### src/rtl/srff_access_arbiter.sv
// Round-robin arbiter that shares one clocked S-R flip-flop among NREQ requesters,
// producing non-overlapping S/R pulses and checking Q after each operation.
module srff_access_arbiter #(
    parameter int NREQ         = 4,
    parameter int PULSE_CYCLES = 1,
    parameter int CW           = 4
) (
    input  logic            clk,
    input  logic            rst,
    input  logic [NREQ-1:0] req,
    input  logic [NREQ-1:0] op,
    input  logic            q_in,
    output logic            s_out,
    output logic            r_out,
    output logic [NREQ-1:0] grant,
    output logic            done,
    output logic            err,
    output logic            busy
);

    localparam int IW = $clog2(NREQ);

    typedef enum logic [1:0] {
        IDLE   = 2'd0,
        PULSE  = 2'd1,
        SETTLE = 2'd2
    } state_t;

    state_t          state;
    state_t          state_nxt;
    logic [CW-1:0]   cnt;
    logic [CW-1:0]   cnt_nxt;
    logic [IW-1:0]   win_idx;
    logic [IW-1:0]   win_idx_nxt;
    logic            op_lat;
    logic            op_lat_nxt;
    logic [IW-1:0]   ptr;
    logic [IW-1:0]   ptr_nxt;
    logic [IW-1:0]   pick;
    logic            s_nxt;
    logic            r_nxt;
    logic [NREQ-1:0] grant_nxt;
    logic            done_nxt;
    logic            err_nxt;
    logic            busy_nxt;

    // First requesting index at or after p, wrapping modulo NREQ.
    function automatic logic [IW-1:0] rr_pick(input logic [NREQ-1:0] r,
                                              input logic [IW-1:0]   p);
        logic [IW-1:0] win;
        logic          found;
        int            idx;
        win   = '0;
        found = 1'b0;
        for (int i = 0; i < NREQ; i++) begin
            idx = (int'(p) + i) % NREQ;
            if (!found && r[idx]) begin
                win   = IW'(idx);
                found = 1'b1;
            end
        end
        return win;
    endfunction

    function automatic logic [IW-1:0] wrap_inc(input logic [IW-1:0] w);
        return (w == IW'(NREQ - 1)) ? '0 : w + 1'b1;
    endfunction

    assign pick = rr_pick(req, ptr);

    always_ff @(posedge clk or posedge rst) begin
        if (rst) begin
            state   <= IDLE;
            cnt     <= '0;
            win_idx <= '0;
            op_lat  <= 1'b0;
            ptr     <= '0;
            s_out   <= 1'b0;
            r_out   <= 1'b0;
            grant   <= '0;
            done    <= 1'b0;
            err     <= 1'b0;
            busy    <= 1'b0;
        end else begin
            state   <= state_nxt;
            cnt     <= cnt_nxt;
            win_idx <= win_idx_nxt;
            op_lat  <= op_lat_nxt;
            ptr     <= ptr_nxt;
            s_out   <= s_nxt;
            r_out   <= r_nxt;
            grant   <= grant_nxt;
            done    <= done_nxt;
            err     <= err_nxt;
            busy    <= busy_nxt;
        end
    end

    always_comb begin
        state_nxt = state;
        case (state)
            IDLE:    if (|req) state_nxt = PULSE;
            PULSE:   if (cnt == '0) state_nxt = SETTLE;
            SETTLE:  state_nxt = IDLE;
            default: state_nxt = IDLE;
        endcase
    end

    // Next values of the registered outputs; S and R are only ever loaded from
    // complementary values of one latched bit, so they cannot both be high.
    always_comb begin
        cnt_nxt     = cnt;
        win_idx_nxt = win_idx;
        op_lat_nxt  = op_lat;
        ptr_nxt     = ptr;
        s_nxt       = 1'b0;
        r_nxt       = 1'b0;
        grant_nxt   = grant;
        done_nxt    = 1'b0;
        err_nxt     = 1'b0;
        case (state)
            IDLE: begin
                grant_nxt = '0;
                if (|req) begin
                    win_idx_nxt = pick;
                    op_lat_nxt  = op[pick];
                    grant_nxt   = {{(NREQ-1){1'b0}}, 1'b1} << pick;
                    s_nxt       = op[pick];
                    r_nxt       = ~op[pick];
                    cnt_nxt     = CW'(PULSE_CYCLES - 1);
                end
            end
            PULSE: begin
                if (cnt != '0) begin
                    s_nxt   = s_out;
                    r_nxt   = r_out;
                    cnt_nxt = cnt - 1'b1;
                end
            end
            SETTLE: begin
                done_nxt  = 1'b1;
                err_nxt   = (q_in != op_lat);
                ptr_nxt   = wrap_inc(win_idx);
                grant_nxt = '0;
            end
            default: begin
                grant_nxt = '0;
            end
        endcase
        busy_nxt = (state_nxt != IDLE);
    end

endmodule

### config.mk
export PLATFORM = asap7
export DESIGN_NAME = srff_access_arbiter
export DESIGN_NICKNAME = d
export VERILOG_FILES = /design/src/rtl/srff_access_arbiter.sv
export SDC_FILE = /design/constraint.sdc
export NUM_CORES = 1
export LEC_CHECK = 0
export ABC_AREA = 1
export ABC_CLOCK_PERIOD_IN_PS = 206
export BUFFER_PORTS_ARGS = -buffer_cell BUFx4_ASAP7_75t_R
export CAP_MARGIN = 15
export CORE_MARGIN = 0.5
export CORE_UTILIZATION = 53
export CORNER = BC
export DETAILED_ROUTE_END_ITERATION = 7
export GPL_TIMING_DRIVEN = 1
export HOLD_SLACK_MARGIN = 15.0
export PLACE_DENSITY = 0.79
export SYNTH_ARGS = -nofsm -noshare
export SYNTH_HDL_FRONTEND = slang
export SYNTH_SLANG_ARGS = --single-unit
### constraint.sdc
# times in ps, capacitances in fF
create_clock -name clk -period 206 [get_ports clk]
set_clock_uncertainty 5 [all_clocks]
set_input_delay 0 -clock clk [delete_from_list [all_inputs] [get_ports clk]]
set_output_delay 0 -clock clk [all_outputs]
set_load 1 [all_outputs]
-- Word-level counts from Yosys, hierarchy flattened
Cells that the tools add are included.
- bits in registers: 20
- output and inout port bits: 9
- input port bits: 11
- word-level logic and storage cells: 86
- shifts and indexed selects: 1
- eq/ne operators: 7
- bitwise operators: 4
- $lt $le $gt $ge: 5
- $add $sub $neg: 5
- mux-type cells: 36
- reductions and logical operators: 17
- operators with widths (cell ; count):
    1-bit 2-to-1 mux ; 16
    4-bit one-hot mux with 2 select lines ; 2
    2-bit 2-to-1 mux ; 7
    3-bit by 4-bit < comparator with 1-bit output, second input constant ; 3
    4-bit 2-to-1 mux ; 3
    1-bit binary-select mux with 2-bit select ; 5
    2-bit by 3-bit < comparator with 1-bit output, second input constant ; 2
    2-bit != test, second input constant ; 3
    2-bit OR reduction ; 3
    2-bit by 1-bit adder with 2-bit output, second input constant ; 2
    2-bit adder, second input constant ; 2
    2-bit == test, second input constant ; 2
    4-bit zero test ; 1
    1-bit one-hot mux with 2 select lines ; 2
    2-bit one-hot mux with 2 select lines ; 1
    2-bit nonzero test ; 2
    4-bit nonzero test ; 1
    4-bit OR reduction ; 1
    1-bit by 2-bit << shifter with 4-bit output, first input constant ; 1
    4-bit by 1-bit subtractor with 4-bit output, second input constant ; 1
    1-bit bitwise AND, first input constant ; 3
    1-bit logical AND ; 3
    1-bit zero test ; 3
    3-bit AND reduction ; 1
    5 further kinds ; 5

-- Logic depth before layout (Yosys ltp)
Gate-level depths: netlist of the first run.
- depth in word-level cells: 19
- mapped depth: 13
- depth with buffers taken out: 12

-- Least setup slack after synthesis of the first run
No wires, ideal clock.
- path type: register to register
- from: register ptr[0]
- to: register r_out
- path buffers: 2
- period minus slack after synthesis: 220.4 ps
- data arrival time: 200.1 ps
- required time: 185.7 ps
- setup time: 15.3 ps
- cell stages (with the launch flop): 12
- slack: -14.4 ps
- path through: DFFASRHQNx1 -> BUFx6f -> BUFx12f -> NAND2x2 -> AOI21x1 -> NOR2x2 -> NAND2x2 -> AOI21x1 -> NOR3x1 -> OAI21x1 -> NAND2x1 -> OAI21x1
- cells in the longest elaborated chain, start to end: 17
- elaborated cells between the ends (all ways): 32
- classes of those cells: 3 x add/sub; 22 x mux; 1 x bitwise; 6 x reduce/logical
- ends and longest elaborated chain (what ; line ; text):
    start, declared ; 37 ; logic [IW-1:0] ptr;
    start signal, assigned ; 89 ; ptr <= ptr_nxt;
    2-bit by 1-bit adder with 2-bit output / 1-bit binary-select mux with 2-bit select (equally long branches) ; 56, 57 ;
    1-bit binary-select mux with 2-bit select / 1-bit 2-to-1 mux (equally long branches) ; 57 ; if (!found && r[idx]) begin
    1-bit 2-to-1 mux (implied by the code) ; 57 ;
    1-bit 2-to-1 mux (implied by the code) / 1-bit zero test (equally long branches) ; 57 ;
    1-bit logical AND ; 57 ;
    1-bit 2-to-1 mux ; 57 ;
    1-bit zero test ; 57 ;
    1-bit logical AND ; 57 ;
    1-bit 2-to-1 mux ; 57 ;
    1-bit zero test ; 57 ;
    1-bit logical AND ; 57 ;
    2-bit 2-to-1 mux * ; 57 ;
    1-bit binary-select mux with 2-bit select * ; 129 ; r_nxt = ~op[pick];
    1-bit 2-to-1 mux (implied by the code) * ; 129 ;
    1-bit inverter * ; 129 ;
    1-bit 2-to-1 mux * ; 124 ; if (|req) begin
    1-bit one-hot mux with 2 select lines * ; 121 ; case (state)
    end signal, assigned ; 91 ; r_out <= r_nxt;
    end, declared ; 14 ; output logic r_out,
Mark *: on every way between the ends. The rest lies on a longest branch, timed or not. The select of a mux whose other input is x is not followed.
A chain may end at the register's enable or synchronous reset.

-- Worst setup path after layout of the first run
- from: register ptr[0]
- to: register grant[2]
- cells in the longest elaborated chain, start to end: 15
- elaborated cells between the ends (all ways): 30
- classes of those cells: 3 x add/sub; 1 x shift; 20 x mux; 6 x reduce/logical
- ends and longest elaborated chain (what ; line ; text):
    2-bit by 1-bit adder with 2-bit output / 1-bit binary-select mux with 2-bit select (equally long branches) ; 56, 57 ;
    1-bit binary-select mux with 2-bit select / 1-bit 2-to-1 mux (equally long branches) ; 57 ;
    1-bit 2-to-1 mux (implied by the code) ; 57 ;
    1-bit 2-to-1 mux (implied by the code) / 1-bit zero test (equally long branches) ; 57 ;
    1-bit logical AND ; 57 ;
    1-bit 2-to-1 mux ; 57 ;
    1-bit zero test ; 57 ;
    1-bit logical AND ; 57 ;
    1-bit 2-to-1 mux ; 57 ;
    1-bit zero test ; 57 ;
    1-bit logical AND ; 57 ;
    2-bit 2-to-1 mux * ; 57 ;
    1-bit by 2-bit << shifter with 4-bit output * ; 127 ; grant_nxt = {{(NREQ-1){1'b0}}, 1'b1} << pick;
    4-bit 2-to-1 mux * ; 124 ;
    4-bit one-hot mux with 2 select lines * ; 121 ;
    end signal, assigned ; 92 ; grant <= grant_nxt;
    end, declared ; 15 ; output logic [NREQ-1:0] grant,
Marks and branches as above.

==> impl_summary.txt, run 1 <==
----------------------------------------------------
[Status]
  Run status ... finished with violations
  Violated checks ... setup timing

[Power]
  Share of power burned in combinational logic ... 77.1%
  Pwr Total ... 1450 uW
  PD cells ... around 49000 nW/um^2
  Total net switching power ... 720 uW
  Clock group share of total power ... 5.9%
  Max IR drop VDD ... 15.6 mV
  Cell Int Power ... 733 uW
  Leakage power of the design ... 0.0160 uW
  Sequential share of power ... 17.0%
  Switching part of the total ... 49.5%

[Route]
  M2 wire length ... 146 um
  DR WL/cell ... 1.40 um
  DRC ... 0
  Initial DRT Pass Iterations ... 4
  DRT iter0 DRCs ... 27
  Number of vias after detailed routing ... about 1600
  M3 routed WL ... 222 um
  Post-route ant nets ... 0
  Routed M4 length ... around 32 um
  Vias per cell ... 5.62
  Total length of routed wires ... 410 um

[Cells and area]
  Share of layout cells above drive strength 1 ... a little under two fifths
  Post-route insts no fill ... 293
  Post-route standard cell area excluding fillers ... 29.7 um^2
  Total number of nets in the final design ... 259
  Commonest non-fill, non-tap cells in the layout ... 32 x INVx1_ASAP7_75t_R, 22 x NAND2x1_ASAP7_75t_R, 20 x DFFASRHQNx1_ASAP7_75t_R, 20 x TIEHIx1_ASAP7_75t_R
  Final antenna diode count ... 0
  Most frequent standard cell in the layout excluding fill and tap cells ... INVx1_ASAP7_75t_R
  Synth-to-Final Area Change ... 32.4%

[Clocking]
  Buffers from clock root to sink, at most ... 2
  Sinks on Clock Net ... 20
  Clock input transition at the sequential cells of the worst setup and hold paths ... approximately 26 ps
  CTS buffer count ... 3
  CTS tree ... built
  Insertion delay to the later sink of the worst-skew pair ... between 30 and 40 ps
  Root buffer cell ... BUFx2_ASAP7_75t_R
  Number of H-tree levels ... 1

[Placed design]
  Placed wire-length estimate after detailed placement ... 328 um
  Final GP Congestion ... 0.531
  Placed Cells ... 270
  Port bufs ... 19
  Dpl ws ... -26.8 ps
  Placed instance area ... 27.6 um^2

[Critical path]
  Critical Path Most Common Cell ... BUFx6f_ASAP7_75t_R
  Critical path data required time ... 224 ps
  Largest stage delay on the critical path ... 48 ps
  List of cells traversed by the critical path ... BUFx6f -> XOR2x2 -> OAI21x1 -> AOI21x1 -> NAND2x1 -> NOR2x1 -> INVx2 -> NAND2x2 -> BUFx6f -> AO32x1
  Sort of element at the start of the critical path ... register
  Slowest-stage cell, CP ... DFFASRHQNx1_ASAP7_75t_R
  Sort of element at the end of the critical path ... register
  Type of the worst setup path ... reg -> reg
  Largest fanout of any net on the critical path ... 7
  Worst EP arrival ... 250 ps

[Synthesis]
  Share of synthesized cell area in and, or, nand and nor gates ... approximately 33%
  Parity-gate share of the synthesized area counting xor and xnor cells ... 2.86%
  Summed instance area of the synthesized netlist ... 22.4 um^2
  Adder and majority gate portion of the synthesized area ... 0%
  Yosys warns ... 1
  Number of instances in the synthesized netlist ... 175
  Number of flip-flops and latches in the synthesized netlist ... 20
  Post-synthesis area per instance ... 0.128 um^2
  Complex-gate fraction of the synthesized area ... 20.0%
  Main combinational cell family by area after synthesis ... simple AND/OR/NAND/NOR gates
  Fraction of the yosys area taken by sequential cells ... about a third
  Number of library cell types mapped by synthesis ... 26

[Worst hold path]
  Hold WC Path Type ... in -> reg

[Floorplanning]
  Std cell rows ... 23
  Die Ht ... ~7.5 um
  IO Pins ... 20
  Initial cell density of the core ... 56.2%
  Total Die Area ... 56.3 um^2
  Width of the die ... 7.50 um
  Core outline area ... 39.9 um^2

[STA]
  Worst Hold Margin ... approximately 15 ps
  Slew at the pin closest to its max-slew limit ... 107 ps
  Maximum clock frequency ... approximately 4.3 GHz
  Part of the cycle the worst path needs ... 113%
  Setup repair after global routing missed its margin ... true
  Worst setup slack after layout ... -25.9 ps
  Clock period minus final worst setup slack ... approximately 230 ps
  Number of failing hold endpoints at the final stage ... 0
  Max-slew violation count ... 0
  Headroom to the max-slew limit ... between 60 and 70%
  Final setup violation count ... 9

[Global routing]
  Remaining global-route overflow ... 0
  Number of global-route vias before repair ... around 1600
  Total routing resource utilization after global routing ... 9.73%
  Maximum number of pins on one net before global-route repair ... 19
  First-pass GRT wire length ... 697 um

[Run]
  Number of max-cap violations ... 0

----------------------------------------------------
==> repair_timing <==
action,4_1_cts,5_1_grt
setup buffers,3,0
pin swaps,12,11
gates resized for setup,2,2
hold buffers,15,1
setup endpoints to repair,9,9
hold endpoints to repair,24,1
==> per-stage QoR <==
step	TNS, ps	utilization, %
after floorplan	-41.2	-
after global placement	-148	69.1
after detailed placement	-174	69.1
after CTS	-205	73.9
after global routing	-264	74.4
final	-204	74.4
==> routing by layer <==
layer	global-route usage, %	part of all wire, %	vias to the layer above
M1	-	-	669
M2	21.1	36	879
M3	21.3	54	84
M4	2.66	7.8	14
M5	2.02	2.2	0
M6	0	0	0
M7	0	0	-
==> logic make-up after synthesis <==
| kind of cell | after synthesis |
|---|---|
| buffers and inverters | 38 |
| AND/OR/NAND/NOR | 72 |
| XOR/XNOR | 4 |
| other | 1 |
| flip-flops | 20 |
| AO/OA/AOI/OAI | 40 |
==> layout make-up <==
cell class	instances	area, um^2
tie cells	20	0.875
fillers	206	10.2
inverters	35	1.63
clock buffers	4	0.394
multi-input cells	116	12.9
repair buffers	52	4.94
flip-flops and latches	20	7.58
well taps	46	1.34
==> power by group through the flow <==
stage	sequential, uW	clock, uW	combinational (uW)
3_5_place_dp	251	0	1060
5_1_grt	249	90.7	1170
2_1_floorplan	242	0	868
6_report	247	86.3	1120
3_3_place_gp	249	0	1050
4_1_cts	247	87.1	1110
==> final timing paths <==
check	slack, ps	to	from	cells past startpoint
min reg2reg	37	state[1]	cnt[3]	1
max reg2reg	-26	grant[2]	ptr[0]	10
max in group asynchronous	121	cnt[0]	rst	6
min	15	cnt[1]	req[0]	6
max	-26	grant[2]	ptr[0]	10
min in group asynchronous	22	grant[1]	rst	5
==> worst max-delay path, delay by kind of cell (launching register included) <==
family,cells,cell delay (ps)
AO/OA/AOI/OAI,3,47
XOR/XNOR,1,33
buffers and inverters,3,45
flip-flops,1,48
AND/OR/NAND/NOR,3,39
==> sequential cells by signal, summed over array words and instances (netlist names) <==
| name | count |
|---|---|
| busy | 1 |
| cnt | 4 |
| err | 1 |
| done | 1 |
| ptr | 2 |
| state | 2 |
| r_out | 1 |
| op_lat | 1 |
| grant | 4 |
| win_idx | 2 |
| s_out | 1 |
==> Yosys cell counts <==
cell	number	area, um^2
DFFASRHQNx1_ASAP7_75t_R	20	7.58
XOR2x2_ASAP7_75t_R	2	0.321
AND2x2_ASAP7_75t_R	5	0.437
NAND2x1_ASAP7_75t_R	25	2.19
XNOR2x2_ASAP7_75t_R	2	0.321
AO22x1_ASAP7_75t_R	1	0.131
AND3x1_ASAP7_75t_R	1	0.0875
OR2x2_ASAP7_75t_R	1	0.0875
BUFx12f_ASAP7_75t_R	1	0.262
OA21x2_ASAP7_75t_R	3	0.306
AO32x1_ASAP7_75t_R	5	0.583
AO21x1_ASAP7_75t_R	5	0.437
NOR2x2_ASAP7_75t_R	8	1.17
TIEHIx1_ASAP7_75t_R	1	0.0437
AOI21x1_ASAP7_75t_R	11	1.28
INVx1_ASAP7_75t_R	33	1.44
OA211x2_ASAP7_75t_R	1	0.117
INVx6_ASAP7_75t_R	1	0.117
NAND2x2_ASAP7_75t_R	6	0.875
OAI21x1_ASAP7_75t_R	14	1.63
NOR2x1_ASAP7_75t_R	20	1.75
AND4x1_ASAP7_75t_R	1	0.102
NAND3x1_ASAP7_75t_R	3	0.481
NOR3x1_ASAP7_75t_R	2	0.321
BUFx6f_ASAP7_75t_R	2	0.292
INVx2_ASAP7_75t_R	1	0.0583
No activity file was read; power rests on OpenSTA's default activity.
==> run 2, diff against run 1 <==
--- a/config.mk
+++ b/config.mk
@@ -10,12 +10,13 @@
 export BUFFER_PORTS_ARGS = -buffer_cell BUFx4_ASAP7_75t_R
 export CAP_MARGIN = 15
 export CORE_MARGIN = 0.5
-export CORE_UTILIZATION = 53
+export CORE_UTILIZATION = 47
 export CORNER = BC
 export DETAILED_ROUTE_END_ITERATION = 7
 export GPL_TIMING_DRIVEN = 1
 export HOLD_SLACK_MARGIN = 15.0
-export PLACE_DENSITY = 0.79
+export PLACE_DENSITY = 0.72
+export RECOVER_POWER = 50
 export SYNTH_ARGS = -nofsm -noshare
 export SYNTH_HDL_FRONTEND = slang
 export SYNTH_SLANG_ARGS = --single-unit
==> impl_summary.txt, run 2 (synthesis gave the netlist of run 1 again) <==
----------------------------------------------------
[Global routing]
  Remaining global-route overflow ... 0 (unchanged)
  Number of global-route vias before repair ... 1596 (-0.68%)
  Maximum number of pins on one net before global-route repair ... 21 (+2)
  Total routing resource utilization after global routing ... 8.12% (-1.6 points)
  First-pass GRT wire length ... 628 um (-9.9%)

[Cells and area]
  Most frequent standard cell in the layout excluding fill and tap cells ... INVx1_ASAP7_75t_R
  Final antenna diode count ... 0 (unchanged)
  Commonest non-fill, non-tap cells in the layout ... 31 x INVx1_ASAP7_75t_R, 22 x NAND2x1_ASAP7_75t_R, 20 x DFFASRHQNx1_ASAP7_75t_R, 20 x TIEHIx1_ASAP7_75t_R, 20 x BUFx2_ASAP7_75t_R
  FILL cells ... 259 (+26%)
  Synth-to-Final Area Change ... 33.4%
  Total number of nets in the final design ... 262 (+1.2%)
  Final design utilization ... 64.6% (-9.8 points)
  Post-route insts no fill ... 300 (+2.4%)
  Footprint of the multi-input gates ... 13.0 um^2 (+0.45%)
  Share of layout cells above drive strength 1 ... 38.4% (+1.6 points)
  FF/Latch Area ... 7.58 um^2 (unchanged)
  Biggest registers after layout ... cnt: 4 flops, grant: 4 flops

[Clocking]
  Buffers from clock root to sink, at most ... 2 (unchanged)
  CTS tree ... built
  Root buffer cell ... BUFx2_ASAP7_75t_R
  Number of H-tree levels ... 1 (unchanged)
  Insertion delay to the later sink of the worst-skew pair ... 35 ps (about the same)
  CTS buffer count ... 3 (unchanged)
  Sinks on Clock Net ... 20 (unchanged)
  Clock input transition at the sequential cells of the worst setup and hold paths ... 27 ps (about the same)

[Floorplanning]
  Initial cell density of the core ... 48.4% (-7.8 points)
  Total Die Area ... 62.5 um^2 (+11%)
  Core outline area ... 46.3 um^2 (+16%)
  Width of the die ... 7.91 um (+5.4%)
  Die Ht ... 7.91 um (+5.4%)
  Std cell rows ... 25 (+8.7%)
  IO Pins ... 20 (unchanged)

[Placed design]
  Placed Cells ... 273 (+1.1%)
  Placed wire-length estimate after detailed placement ... 284 um (-13%)
  Port bufs ... 19 (unchanged)
  Final GP Congestion ... 0.506 (-4.7%)

[Power]
  PD cells ... 47700 nW/um^2 (-2.6%)
  Leakage power of the design ... 0.0161 uW (+0.66%)
  Max IR drop VDD ... 8.99 mV (-43%)

[Critical path]
  Critical path data required time ... 225 ps (about the same)
  Sort of element at the end of the critical path ... register
  Worst EP arrival ... 255 ps (+5 ps)
  Worst reg-to-reg setup slack ... -30 ps (-4 ps)
  Type of the worst setup path ... reg -> reg
  Sort of element at the start of the critical path ... register
  Largest fanout of any net on the critical path ... 6 (-1)

[STA]
  Setup TNS ... -227 ps (-23.8 ps)
  Maximum clock frequency ... 4.24 GHz (-1.7%)
  Final setup violation count ... 9 (unchanged)
  Clock period minus final worst setup slack ... 236 ps (+3.94 ps)
  Worst setup slack after layout ... -29.8 ps (-3.94 ps)
  Worst Hold Margin ... 17.4 ps (+1.98 ps)
  Setup repair after global routing missed its margin ... true
  Headroom to the max-slew limit ... 62.4% (-4.2 points)
  Slew at the pin closest to its max-slew limit ... 120 ps (+13.5 ps)
  Part of the cycle the worst path needs ... 114% (+1.9 points)
  Max-slew violation count ... 0 (unchanged)
  Number of failing hold endpoints at the final stage ... 0 (unchanged)

[Route]
  Post-route ant nets ... 0 (unchanged)
  DRT iter0 DRCs ... 9 (-67%)
  Total length of routed wires ... 356 um (-13%)
  DRC ... 0 (unchanged)
  DR WL/cell ... 1.19 um (-15%)
  Number of vias after detailed routing ... 1573 (-4.4%)
  Initial DRT Pass Iterations ... 2 (-2)
  Vias per cell ... 5.24 (-6.7%)

[Worst hold path]
  Hold WC Path Type ... in -> reg

[Run]
  Number of max-cap violations ... 0 (unchanged)

[Status]
  Violated checks ... setup timing
  Run status ... finished with violations

----------------------------------------------------
## run 2: what timing repair did
action	CTS	global route
hold buffers	17	0
endpoints found under the hold margin	24	0
resized for setup	3	5
setup endpoints to repair	9	9
setup buffers	3	3
pin swaps	10	14
## run 2: final timing paths
path | start | endpoint | depth (start not counted)
max | ptr[0] | s_out | 12
min | req[0] | op_lat | 6
max reg2reg | ptr[0] | s_out | 12
min reg2reg | cnt[3] | state[1] | 1
max in group asynchronous | rst | err | 6
min in group asynchronous | rst | done | 5
## run 2: worst max-delay path, stage by stage, from the launching register on
cell,delay [ps]
DFFASRHQNx1_ASAP7_75t_R,49
BUFx6f_ASAP7_75t_R,20
BUFx6f_ASAP7_75t_R,16
NAND2x2_ASAP7_75t_R,9
AOI21x1_ASAP7_75t_R,14
NOR2x2_ASAP7_75t_R,18
NAND2x2_ASAP7_75t_R,8
AOI21x1_ASAP7_75t_R,22
BUFx3_ASAP7_75t_R,19
OAI21x1_ASAP7_75t_R,8
AOI21x1_ASAP7_75t_R,10
OAI21x1_ASAP7_75t_R,12
NAND2x1_ASAP7_75t_R,12
## run 2: per-stage QoR
| step | setup WS (ps) | total power [uW] | area [um^2] |
|---|---|---|---|
| floorplan | -9.97 | 1110 | 23.3 |
| global placement | -24.7 | 1280 | 27.4 |
| detailed placement | -25.1 | 1280 | 27.4 |
| CTS | -30.4 | 1390 | 29.3 |
| global route | -39.1 | 1480 | 29.9 |
| finish | -29.8 | 1430 | 29.9 |
## run 2: area by class of cell
| cell class | count | area share, % |
|---|---|---|
| Clock buffer | 3 | 0.731 |
| Clock inverter | 1 | 0.244 |
| Inverter | 35 | 5.51 |
| Multi-Input combinational cell | 116 | 43.4 |
| Sequential cell | 20 | 25.4 |
| Tap cell | 50 | 4.88 |
| Tie cell | 20 | 2.93 |
| Timing Repair Buffer | 55 | 17.0 |
## run 2: power by group
group / internal, uW / switching (uW)
clock: 22.6 / 46.3
combinational: 485 / 629
sequential: 207 / 36.0
total: 714 / 711
## run 2: routing by layer
layer,vias up,wire length (um),global-route usage [%]
M1,675,-,-
M2,844,131,16.3
M3,39,199,18.8
M4,15,16,1.95
M5,0,9,1.75
M6,0,0,0
M7,-,0,0
==> run 3, diff against run 2 <==
--- a/config.mk
+++ b/config.mk
@@ -15,8 +15,8 @@
 export DETAILED_ROUTE_END_ITERATION = 7
 export GPL_TIMING_DRIVEN = 1
 export HOLD_SLACK_MARGIN = 15.0
-export PLACE_DENSITY = 0.72
-export RECOVER_POWER = 50
+export PLACE_DENSITY_LB_ADDON = 0.25
+export RECOVER_POWER = 25
 export SYNTH_ARGS = -nofsm -noshare
 export SYNTH_HDL_FRONTEND = slang
 export SYNTH_SLANG_ARGS = --single-unit
==> impl_summary.txt, run 3 (synthesis gave the netlist of run 1 again) <==
----------------------------------------------------
[Clocking]
  Sinks on Clock Net ... 20 (unchanged)
  Number of H-tree levels ... 1 (unchanged)
  Clock input transition at the sequential cells of the worst setup and hold paths ... 24 ps (-3 ps)
  Buffers from clock root to sink, at most ... 2 (unchanged)
  Root buffer cell ... BUFx2_ASAP7_75t_R
  Insertion delay to the later sink of the worst-skew pair ... 34 ps (about the same)
  CTS buffer count ... 3 (unchanged)
  CTS tree ... built

[STA]
  Slew at the pin closest to its max-slew limit ... 121 ps (+0.189 ps)
  Number of failing hold endpoints at the final stage ... 0 (unchanged)
  Setup repair after global routing missed its margin ... true
  Headroom to the max-slew limit ... 62.3% (about the same)
  Clock period minus final worst setup slack ... 235 ps (-1.23 ps)
  Max-slew violation count ... 0 (unchanged)
  Worst setup slack after layout ... -28.6 ps (+1.23 ps)
  Worst Hold Margin ... 14.7 ps (-2.68 ps)
  Maximum clock frequency ... 4.26 GHz (+0.53%)
  Part of the cycle the worst path needs ... 114% (-0.60 points)
  Final setup violation count ... 9 (unchanged)

[Floorplanning]
  IO Pins ... 20 (unchanged)
  Initial cell density of the core ... 48.4% (unchanged)
  Width of the die ... 7.91 um (unchanged)
  Core outline area ... 46.3 um^2 (unchanged)
  Die Ht ... 7.91 um (unchanged)
  Total Die Area ... 62.5 um^2 (unchanged)
  Std cell rows ... 25 (unchanged)

[Critical path]
  Critical Path Most Common Cell ... NOR2x2_ASAP7_75t_R
  Critical path data required time ... 222 ps (-3 ps)
  List of cells traversed by the critical path ... BUFx3 -> BUFx6f -> NOR2x2 -> NOR2x2 -> NAND2x1 -> NAND2x1 -> INVx1 -> NOR2x2 -> NOR2x2 -> NOR3x1 -> OAI21x1 -> NAND2x1 -> OAI21x1
  Sort of element at the end of the critical path ... register
  Largest stage delay on the critical path ... 49 ps (about the same)
  Worst EP arrival ... 251 ps (-4 ps)
  Largest fanout of any net on the critical path ... 5 (-1)
  Type of the worst setup path ... reg -> reg
  Sort of element at the start of the critical path ... register
  Slowest-stage cell, CP ... DFFASRHQNx1_ASAP7_75t_R

[Cells and area]
  FILL cells ... 281 (+8.5%)
  Commonest non-fill, non-tap cells in the layout ... 32 x INVx1_ASAP7_75t_R, 24 x NAND2x1_ASAP7_75t_R, 20 x DFFASRHQNx1_ASAP7_75t_R, 20 x TIEHIx1_ASAP7_75t_R
  Final antenna diode count ... 0 (unchanged)
  Biggest registers after layout ... cnt: 4 flops, grant: 4 flops
  Share of layout cells above drive strength 1 ... 36.8% (-1.6 points)
  Post-route insts no fill ... 300 (unchanged)
  Total number of nets in the final design ... 262 (unchanged)
  Most frequent standard cell in the layout excluding fill and tap cells ... INVx1_ASAP7_75t_R
  Synth-to-Final Area Change ... 32.3%

[Power]
  Max IR drop VDD ... 8.20 mV (-8.8%)
  PD cells ... 48300 nW/um^2 (+1.3%)
  Leakage power of the design ... 0.0157 uW (-2.3%)

[Global routing]
  Global routing M3 resource utilization ... 16.0% (-2.8 points)
  Maximum number of pins on one net before global-route repair ... 21 (unchanged)
  Number of global-route vias before repair ... 1508 (-5.5%)
  First-pass GRT wire length ... 620 um (-1.3%)
  Global-route layer with the greatest usage ... M2
  Routing usage on M2 ... 19.2% (+2.9 points)
  M4 demand-to-capacity share in global routing ... 2.65% (+0.70 points)
  Total routing resource utilization after global routing ... 8.06% (-0.061 points)
  Remaining global-route overflow ... 0 (unchanged)

[Route]
  DR WL/cell ... 1.20 um (+0.84%)
  DRT iter0 DRCs ... 34 (+25)
  DRC ... 0 (unchanged)
  Initial DRT Pass Iterations ... 2 (unchanged)
  Post-route ant nets ... 0 (unchanged)
  Total length of routed wires ... 359 um (+0.84%)
  Vias per cell ... 5.37 (+2.5%)
  Number of vias after detailed routing ... 1612 (+2.5%)

[Status]
  Violated checks ... setup timing
  Run status ... finished with violations

[Placed design]
  Final GP Congestion ... 0.498 (-1.6%)
  Port bufs ... 19 (unchanged)
  Dpl ws ... -27.7 ps (-2.58 ps)
  Placed wire-length estimate after detailed placement ... 287 um (+0.95%)
  Placed Cells ... 274 (+0.37%)

[Run]
  Number of max-cap violations ... 0 (unchanged)

[Worst hold path]
  Hold WC Path Type ... in -> async

----------------------------------------------------
run 3: worst paths after layout:
path / startpoint / endpoint / slack [ps] / depth (start not counted)
max in group asynchronous: rst / grant[2] / 159 / 4
worst max register to register: ptr[0] / r_out / -29 / 13
min in group clk: op[1] / r_out / 15 / 7
worst min register to register: cnt[3] / state[1] / 39 / 1
worst min-delay path: rst / cnt[1] / 15 / 4
worst max-delay path: ptr[0] / r_out / -29 / 13
run 3: layout make-up:
class,instances,area (um^2),area share [%]
Clock buffer,4,0.394,1.33
Inverter,35,1.63,5.50
Multi-Input combinational cell,116,12.7,42.9
Sequential cell,20,7.58,25.6
Tap cell,50,1.46,4.91
Tie cell,20,0.875,2.95
Timing Repair Buffer,55,4.99,16.8
run 3: stage by stage:
stage	total power (uW)	utilization, %	instance area, um^2	setup TNS [ps]
detailed placement	1290	59.3	27.5	-197
CTS	1430	63.8	29.5	-235
global placement	1280	59.3	27.5	-186
finish	1430	64.1	29.7	-225
global route	1490	64.1	29.7	-289
floorplan	1110	-	23.3	-41.2
run 3: layer usage:
layer | share of wire, % | wire length [um]
M7 | 0 | 0
M6 | 0 | 0
M5 | 1.1 | 4
M4 | 7.0 | 25
M3 | 50 | 178
M2 | 42 | 150
run 3: worst max-delay path, delay by kind of cell (launching register included):
kind | cells | cell delay (ps)
AND/OR/NAND/NOR | 8 | 92
buffers and inverters | 3 | 52
flip-flops | 1 | 49
AO/OA/AOI/OAI | 2 | 21
run 3: where the power goes:
group / switching, uW / internal [uW] / leakage (uW)
Sequential: 37.1 / 207 / 0.00218
Clock: 43.6 / 41.6 / 0.000283
Combinational: 623 / 481 / 0.0132
Total: 703 / 730 / 0.0157
run 3: timing repair:
action	CTS	global route
pin swaps	6	5
endpoints found under the setup margin	9	9
gates resized for setup	0	1
setup buffers	6	1
endpoints found under the hold margin	24	0
hold buffers	15	0
gates cloned	0	0
